===== config.mk =====
export PLATFORM = asap7
export DESIGN_NAME = intt_scale_out
export DESIGN_NICKNAME = d
export VERILOG_FILES = /design/src/rtl/intt_scale_out_pkg.sv /design/src/rtl/intt_scale_skid.sv /design/src/rtl/modred.sv /design/src/rtl/mult.sv /design/src/rtl/intt_scale_out.sv
export SDC_FILE = /design/constraint.sdc
export NUM_CORES = 1
export LEC_CHECK = 0
export ABC_AREA = 1
export BUFFER_PORTS_ARGS = -buffer_cell BUFx2_ASAP7_75t_R
export CAP_MARGIN = 20
export CORE_MARGIN = 1
export CORE_UTILIZATION = 25
export CORNER = BC
export CTS_CLUSTER_SIZE = 8
export DETAILED_ROUTE_END_ITERATION = 8
export GPL_TIMING_DRIVEN = 0
export PLACE_DENSITY_LB_ADDON = 0.15
export REMOVE_ABC_BUFFERS = 1
export SLEW_MARGIN = 25
export SYNTH_ARGS = -nofsm -noshare
export SYNTH_HDL_FRONTEND = slang
export SYNTH_HIERARCHICAL = 1
export SYNTH_MINIMUM_KEEP_SIZE = 0
export SYNTH_SLANG_ARGS = --single-unit

===== constraint.sdc =====
# times in ps, capacitances in fF
create_clock -name clk -period 998 [get_ports clk]
set_input_delay 49.9 -clock clk [delete_from_list [all_inputs] [get_ports clk]]
set_output_delay 49.9 -clock clk [all_outputs]
set_load 5 [all_outputs]

===== src/rtl/intt_scale_out_pkg.sv =====
// Shared constants and helpers for the INTT output scaling stage.
// Default coefficient width, modulus, transform size and n^-1 mod Q.
package intt_scale_out_pkg;

  localparam int COEF_N    = 9;
  localparam int COEF_Q    = 257;
  localparam int COEF_LOGN = 8;
  localparam int COEF_NINV = 256;
  localparam int FRAME_LEN = 1 << COEF_LOGN;

  function automatic int clog2(input int v);
    int r;
    r = 0;
    for (int i = 0; i < 31; i++) begin
      if ((1 << i) < v) r = i + 1;
    end
    return r;
  endfunction

endpackage


===== src/rtl/intt_scale_skid.sv =====
// Two-entry valid/ready pipeline: payload registers and valid flags for
// S1 and S2; the S1->S2 payload transform is supplied from outside.
module intt_scale_skid
  import intt_scale_out_pkg::*;
#(
  parameter int P1_W = 8,
  parameter int P2_W = 8
) (
  input  logic            clk,
  input  logic            rst,
  input  logic            in_valid,
  output logic            in_ready,
  input  logic [P1_W-1:0] in_pay,
  output logic [P1_W-1:0] s1_pay,
  input  logic [P2_W-1:0] s2_in,
  output logic [P2_W-1:0] out_pay,
  output logic            out_valid,
  input  logic            out_ready
);

  logic            s1_valid;
  logic            s2_valid;
  logic            s1_load;
  logic            s2_load;
  logic [P1_W-1:0] pay_p1;
  logic [P2_W-1:0] pay_p2;

  // Ready propagates combinationally back from the output so a full
  // pipeline still accepts one word per cycle while draining.
  always_comb begin
    s2_load = !s2_valid || out_ready;
    s1_load = !s1_valid || s2_load;
  end

  assign in_ready  = s1_load;
  assign out_valid = s2_valid;
  assign s1_pay    = pay_p1;
  assign out_pay   = pay_p2;

  always_ff @(posedge clk or posedge rst) begin
    if (rst) begin
      s1_valid <= 1'b0;
      s2_valid <= 1'b0;
      pay_p1   <= '0;
      pay_p2   <= '0;
    end else begin
      // S1 boundary
      if (s1_load) begin
        s1_valid <= in_valid;
        if (in_valid) pay_p1 <= in_pay;
      end
      // S2 boundary
      if (s2_load) begin
        s2_valid <= s1_valid;
        if (s1_valid) pay_p2 <= s2_in;
      end
    end
  end

endmodule


===== src/rtl/modred.sv =====
// Combinational reduction of a 2*LOGQ-bit product modulo Q.
// Restoring subtraction of Q<<k; exact for any product below 2^(2*LOGQ).
module modred
  import intt_scale_out_pkg::*;
#(
  parameter int LOGQ = 9,
  parameter int Q    = 257
) (
  input  logic [2*LOGQ-1:0] x,
  output logic [LOGQ-1:0]   y
);

  // Q << (K+1) >= 2^(2*LOGQ), so K+1 conditional subtractions leave r < Q.
  localparam int K  = 2 * LOGQ - clog2(Q + 1);
  localparam int WW = 2 * LOGQ + 1;

  function automatic logic [LOGQ-1:0] reduce(input logic [2*LOGQ-1:0] v);
    logic [WW-1:0] r;
    logic [WW-1:0] qs;
    r = {1'b0, v};
    for (int k = K; k >= 0; k--) begin
      qs = WW'(Q) << k;
      if (r >= qs) r = r - qs;
    end
    return r[LOGQ-1:0];
  endfunction

  assign y = reduce(x);

endmodule


===== src/rtl/mult.sv =====
// Unsigned W x W -> 2W multiplier shared by the NTT/INTT datapaths.
module mult #(
  parameter int W = 9
) (
  input  logic [W-1:0]   a,
  input  logic [W-1:0]   b,
  output logic [2*W-1:0] p
);

  assign p = {{W{1'b0}}, a} * {{W{1'b0}}, b};

endmodule


===== src/rtl/intt_scale_out.sv =====
// INTT output stage: multiplies each coefficient by n^-1 mod Q and tags it
// with its frame index and a last-of-frame flag.
module intt_scale_out
  import intt_scale_out_pkg::*;
#(
  parameter int N    = COEF_N,
  parameter int Q    = COEF_Q,
  parameter int LOGN = COEF_LOGN,
  parameter int NINV = COEF_NINV
) (
  input  logic            clk,
  input  logic            rst,
  input  logic [N-1:0]    in_data,
  input  logic            in_valid,
  output logic            in_ready,
  output logic [N-1:0]    out_data,
  output logic [LOGN-1:0] out_idx,
  output logic            out_last,
  output logic            out_valid,
  input  logic            out_ready,
  output logic            err_range
);

  localparam int P1_W = 2 * N + LOGN + 1;
  localparam int P2_W = N + LOGN + 1;

  localparam logic [N-1:0]    NINV_W   = N'(NINV);
  localparam logic [N-1:0]    Q_W      = N'(Q);
  localparam logic [LOGN-1:0] IDX_LAST = '1;

  logic [2*N-1:0]  prod;
  logic [LOGN-1:0] idx_cnt;
  logic            accept;

  logic [P1_W-1:0] pay_in;
  logic [P1_W-1:0] pay_p1;
  logic [2*N-1:0]  prod_p1;
  logic [LOGN-1:0] idx_p1;
  logic            last_p1;
  logic [N-1:0]    red_p1;
  logic [P2_W-1:0] pay_s2;
  logic [P2_W-1:0] pay_p2;

  assign accept = in_valid && in_ready;

  mult #(.W(N)) u_mult (
    .a (in_data),
    .b (NINV_W),
    .p (prod)
  );

  assign pay_in = {prod, idx_cnt, (idx_cnt == IDX_LAST)};

  intt_scale_skid #(.P1_W(P1_W), .P2_W(P2_W)) u_skid (
    .clk       (clk),
    .rst       (rst),
    .in_valid  (in_valid),
    .in_ready  (in_ready),
    .in_pay    (pay_in),
    .s1_pay    (pay_p1),
    .s2_in     (pay_s2),
    .out_pay   (pay_p2),
    .out_valid (out_valid),
    .out_ready (out_ready)
  );

  assign {prod_p1, idx_p1, last_p1} = pay_p1;

  // S1 -> S2 boundary: reduce the registered product
  modred #(.LOGQ(N), .Q(Q)) u_modred (
    .x (prod_p1),
    .y (red_p1)
  );

  assign pay_s2                        = {red_p1, idx_p1, last_p1};
  assign {out_data, out_idx, out_last} = pay_p2;

  // Index wraps naturally at 2^LOGN, so frames follow back to back.
  always_ff @(posedge clk or posedge rst) begin
    if (rst) begin
      idx_cnt   <= '0;
      err_range <= 1'b0;
    end else if (accept) begin
      idx_cnt <= idx_cnt + 1'b1;
      if (in_data >= Q_W) err_range <= 1'b1;
    end
  end

endmodule


==> flow_summary.toml, run 1 <==
[sta]
fmax_mhz = 1010
finClkSkew_ps = 2.65
slew_violations = 0
layout_setup_ws_ps = 6.27
finalSetupViolations = 0
final.setup.tns_ps = 0
rsz0062_at_grt = "true"
hold_viol = 0
fin_crit_ps = 992
slew_headroom_pct = 49.4
min_period_over_period_pct = 99.4
worst_pin_slew_ps = 162

[clock_network]
cts_tree = "built"
cts_buffers = 5
clockRootBuffer = "BUFx8"
clock_path_buffers = 2
clkSinkCount = 56
clk_pin_slew_ps = 17
cts_max_level = 2
clk_latency_ps = 41

[finish]
diodes = 0
layout_commonest_cell = "NAND2x1"
finalNetCount = 1674
synthToLayoutAreaGrowth_pct = 24.0
stdcell_count = 1796
final_area_um2 = 187
drive_above_1_share_pct = 38.8
layout_common_cells = "NAND2x1, INVx1, BUFx3"

[synth]
synth_comb_area_leader = "simple AND/OR/NAND/NOR gates"
synth_xor_area_share_pct = 12.8
yosysTopAreaCell = "NAND2x1"
synth_compound_area_share_pct = 17.8
synth_cells = 1310
synth_ff_type = "DFFASRHQNx1"
syn_area_um2 = 151
yosys.area_share.simple_pct = 39.7
synth_area_per_cell_um2 = 0.115
synth-async-reset-ratio_pct = 100
ys_seq_area_share_pct = 14.0
synthAdderAreaFrac_pct = 6.39
yosys_warnings = 35
synth_top_area_share_pct = 14.7
ys_types = 39
synth_seq_cells = 56
synthTopCellsByArea = "NAND2x1, DFFASRHQNx1, XOR2x2"

[place]
place_ws_ps = -370
dpl.cell_count = 1555
portBuffers = 33
gp_congestion = 0.532
hpwl_um = 2260
post_dp_cell_area_um2 = 159

[die]
die_area_um2 = 707
die_h_um = 26.6
start_util_pct = 25.4
core_um2 = 596
num_rows = 90
die_x_um = 26.6
io_pins = 34

[global_route]
grt_pass1_vias = 10200
grt_max_degree = 37
grt_use_total_pct = 5.04
grt_pass1_wl_um = 4790
grt_remaining_overflow = 0

[routing]
drc_errors = 0
vias = 10400
via_per_inst = 5.81
drt_wl_total_um = 2840
wl_per_cell_um = 1.58
antenna_left = 0
first_iter_violations = 108
dr.pass1.iters = 4

[setup_path]
slowest_delay_ps = 46
cp.arrival_ps = 1018
cp-start-kind = "flop"
cp_max_fo = 8
worstPathRequired_ps = 1024
path_class = "reg2reg"
crit_slowest_cell = "DFFASRHQNx1"
endpoint_kind = "flop"
crit_top_cell = "NAND2x1"

[run]
cap_violations = 0

[outcome]
status = "complete, no violations"

[hold_path]
hold_class = "in2reg"
-- per-layer routing --
metal	share of wire (%)	GRT usage, %	up-vias	wire [um]
M6	0	0	0	0
M1	-	-	4432	-
M3	52	10.7	164	1490
M7	0	0	-	0
M4	2.3	0.820	32	65
M2	44	12.0	5806	1250
M5	1.3	0.688	0	37
-- per-stage QoR --
stage          utilization, %  hold WS (ps)
3_3_place_gp             26.5          37.9
5_1_grt                  31.5          18.4
3_5_place_dp             26.7          37.3
6_report                 31.5          20.4
2_1_floorplan               -          35.9
4_1_cts                  29.9          17.8
-- cell families after synthesis --
kind of cell | after synthesis
adders and majority gates | 48
DFF | 56
and+or+nand+nor | 579
AOI/OAI and AO/OA | 235
xor gates and xnor gates | 120
other | 3
buffers and inverters | 269
-- sequential cells by signal, indices dropped and copies added (netlist names) --
signal	count
u_skid/s1_pay	27
err_range	1
u_skid/out_pay	18
idx_cnt	8
u_skid/out_valid	1
u_skid/s1_valid	1
-- worst max-delay path: cells and delay by family (launching register included) --
kind,cells,cell delay (ps)
AO/OA/AOI/OAI,13,203
flip-flops,1,46
XOR/XNOR,3,92
AND/OR/NAND/NOR,35,426
buffers and inverters,11,189
-- layout make-up --
cell class | count | area [um^2]
clock inverter | 2 | 0.190
multi-input combinational | 982 | 120
sequential | 56 | 21.2
tap | 180 | 5.25
clock buffer | 6 | 0.948
fill | 2915 | 408
tie | 65 | 2.84
timing repair buffer | 271 | 26.1
inverter | 234 | 10.7
-- path summary, 6_finish.rpt --
| check | start | end | slack [ps] | cells after the start |
|---|---|---|---|---|
| worst min register to register | err_range | err_range | 38 | 1 |
| min in group asynchronous | rst | err_range | 23 | 2 |
| worst max-delay path | u_skid/s1_pay[18] | u_skid/out_pay[14] | 6 | 62 |
| max in group asynchronous | rst | u_skid/s1_pay[18] | 912 | 3 |
| worst min-delay path | out_ready | u_skid/out_valid | 20 | 2 |
| worst max register to register | u_skid/s1_pay[18] | u_skid/out_pay[14] | 6 | 62 |
-- repair_timing --
item                                    4_1_cts  5_1_grt
pin swaps                                   103      106
cloned                                        2        0
resized for setup                            59       46
endpoints found under the setup margin        9        9
setup buffers                               159       72
hold buffers                                  0        0
-- cells in the mapped netlist (6+ instances only) --
cell and count:
NAND2x1 254, INVx1 227, OAI21x1 142, XOR2x2 104, NOR2x1 94, AND2x2 82
NAND3x1 75, DFFASRHQNx1 56, AOI21x1 55, FAx1 46, NAND2x2 25, NOR2x2 20
AO21x1 19, BUFx2 14, NOR3x1 13, OA21x2 12, XOR2x1 9, BUFx3 8
AND3x1 7, BUFx6f 7, XNOR2x2 7, INVx2 6
Power of run 1 is left out: the tool's default activity adds up to more than one toggle a clock period on the data nets, which glitch-free logic cannot reach.
==> run 2: changes to the inputs <==
--- a/config.mk
+++ b/config.mk
@@ -14,7 +14,7 @@
 export CTS_CLUSTER_SIZE = 8
 export DETAILED_ROUTE_END_ITERATION = 8
 export GPL_TIMING_DRIVEN = 0
-export PLACE_DENSITY_LB_ADDON = 0.15
+export PLACE_DENSITY_LB_ADDON = 0.3
 export REMOVE_ABC_BUFFERS = 1
 export SLEW_MARGIN = 25
 export SYNTH_ARGS = -nofsm -noshare
==> run 2 against run 1 <==
First-iteration DRC count grew 31%. Critical path depth shrank 3. Global-route usage shrank 0.34 points. Worst setup slack gained 0.49 ps. Non-clock buffer count shrank 17. Register-to-register slack is essentially flat. Design area shrank 1.9%. Clock skew grew 0.49 ps. Routed wire length shrank 4.7%. Critical path type unchanged. Critical endpoint is now u_skid/out_pay[9].
==> flow_summary.toml, run 2 (synthesis gave the netlist of run 1 again) <==
[routing]
first_iter_violations = 142
drt_wl_total_um = 2710
wl_per_cell_um = 1.52
via_per_inst = 5.96
drc_errors = 0
dr.pass1.iters = 3
vias = 10600
antenna_left = 0

[global_route]
grt_remaining_overflow = 0
use_m2_pct = 11.0
grt_pass1_wl_um = 4590
grt_pass1_vias = 10300
grtUsagem4_pct = 0.536
grt_use_m3_pct = 10.4
grt_use_total_pct = 4.70
grt_max_degree = 48
grt.busiest_layer = "M2"

[clock_network]
clk_latency_ps = 41
clock_path_buffers = 2
cts_tree = "built"
clk_pin_slew_ps = 17
clkSinkCount = 56
cts_buffers = 5
clockRootBuffer = "BUFx8"
cts_max_level = 2

[setup_path]
r2r_start = "u_skid/s1_pay[18]"
reg2regPathDepth = 59
cp.arrival_ps = 1016
r2r-end = "u_skid/out_pay[9]"
worstPathRequired_ps = 1023
crit_top_cell = "NAND2x1"
slowest_delay_ps = 46
cp-start-kind = "flop"
cp_max_fo = 7
path_class = "reg2reg"
crit_slowest_cell = "DFFASRHQNx1"
r2r_setup_slack_ps = 7
endpoint_kind = "flop"

[finish]
layout_commonest_cell = "NAND2x1"
finalNetCount = 1657
drive_above_1_share_pct = 37.0
largest_reg_flops = 27
diodes = 0
layout_common_cells = "NAND2x1, INVx1, BUFx3"
synthToLayoutAreaGrowth_pct = 21.7
postLayoutCoreUtil_pct = 30.9

[sta]
rsz0062_at_grt = "true"
slew_headroom_pct = 44.9
layout_setup_ws_ps = 6.77
fin_crit_ps = 991
fmax_mhz = 1010
min_period_over_period_pct = 99.3
hold_viol = 0
finalSetupViolations = 0
finClkSkew_ps = 3.15
slew_violations = 0
worst_pin_slew_ps = 176

[run]
cap_violations = 0

[place]
place_ws_ps = -357
hpwl_um = 2080
portBuffers = 33
gp_congestion = 0.535

[die]
core_um2 = 596
num_rows = 90
die_x_um = 26.6
die_h_um = 26.6
die_area_um2 = 707
start_util_pct = 25.4
io_pins = 34

[hold_path]
hp-start = "out_ready"
hold_class = "in2reg"
whs_path_depth = 2
min_to = "u_skid/out_valid"

[outcome]
status = "complete, no violations"
[run 2: cell type report]
cell class,instances,area (um^2)
clock buffer,5,0.875
clock inverter,3,0.539
fill,2788,412
inverter,234,10.7
multi-input combinational,982,119
sequential,56,21.2
tap,180,5.25
tie,65,2.84
timing repair buffer,254,23.9
[run 2: stage by stage]
| stage | cells | setup TNS (ps) | hold slack (ps) | cell area, um^2 |
|---|---|---|---|---|
| 3_5_place_dp | 1554 | -3171 | 37.9 | 159 |
| 5_1_grt | 1779 | -297 | 17.9 | 184 |
| 2_1_floorplan | 1337 | -2024 | 35.9 | 150 |
| 3_3_place_gp | 1550 | -3102 | 37.9 | 158 |
| 6_report | 1779 | 0 | 19.9 | 184 |
| 4_1_cts | 1725 | 0 | 17.9 | 177 |
[run 2: worst max path at each step]
stage	start	slack [ps]	cells after the start	endpoint
after floorplan	u_skid/s1_pay[18]	-230	55	u_skid/out_pay[16]
after global placement	u_skid/s1_pay[18]	-349	53	u_skid/out_pay[12]
after detailed placement	u_skid/s1_pay[18]	-357	53	u_skid/out_pay[12]
after CTS	u_skid/s1_pay[18]	0.5	61	u_skid/out_pay[9]
after global routing	u_skid/s1_pay[18]	-38	62	u_skid/out_pay[9]
final	u_skid/s1_pay[18]	7	59	u_skid/out_pay[9]
[run 2: per-layer routing]
metal	up-vias	wire length, um	part of all wire, %
M6	0	0	0
M4	25	73	2.7
M7	-	0	0
M3	200	1460	54
M1	4406	-	-
M2	5970	1150	42
M5	0	28	1.0
[run 2: worst max-delay path: cells and delay by family (launching register included)]
family,cells,cell delay (ps)
DFF,1,46
xor gates and xnor gates,3,91
and+or+nand+nor,31,398
AOI/OAI and AO/OA,11,189
buffers and inverters,14,230
[run 2: repair_timing]
action / CTS / global route
hold buffers: 0 / 0
hold endpoints to repair: 0 / 0
cloned: 3 / 0
resized for setup: 54 / 39
setup endpoints to repair: 9 / 9
pin swaps: 102 / 117
setup buffers: 160 / 56
Power of run 2 is left out for the same reason.
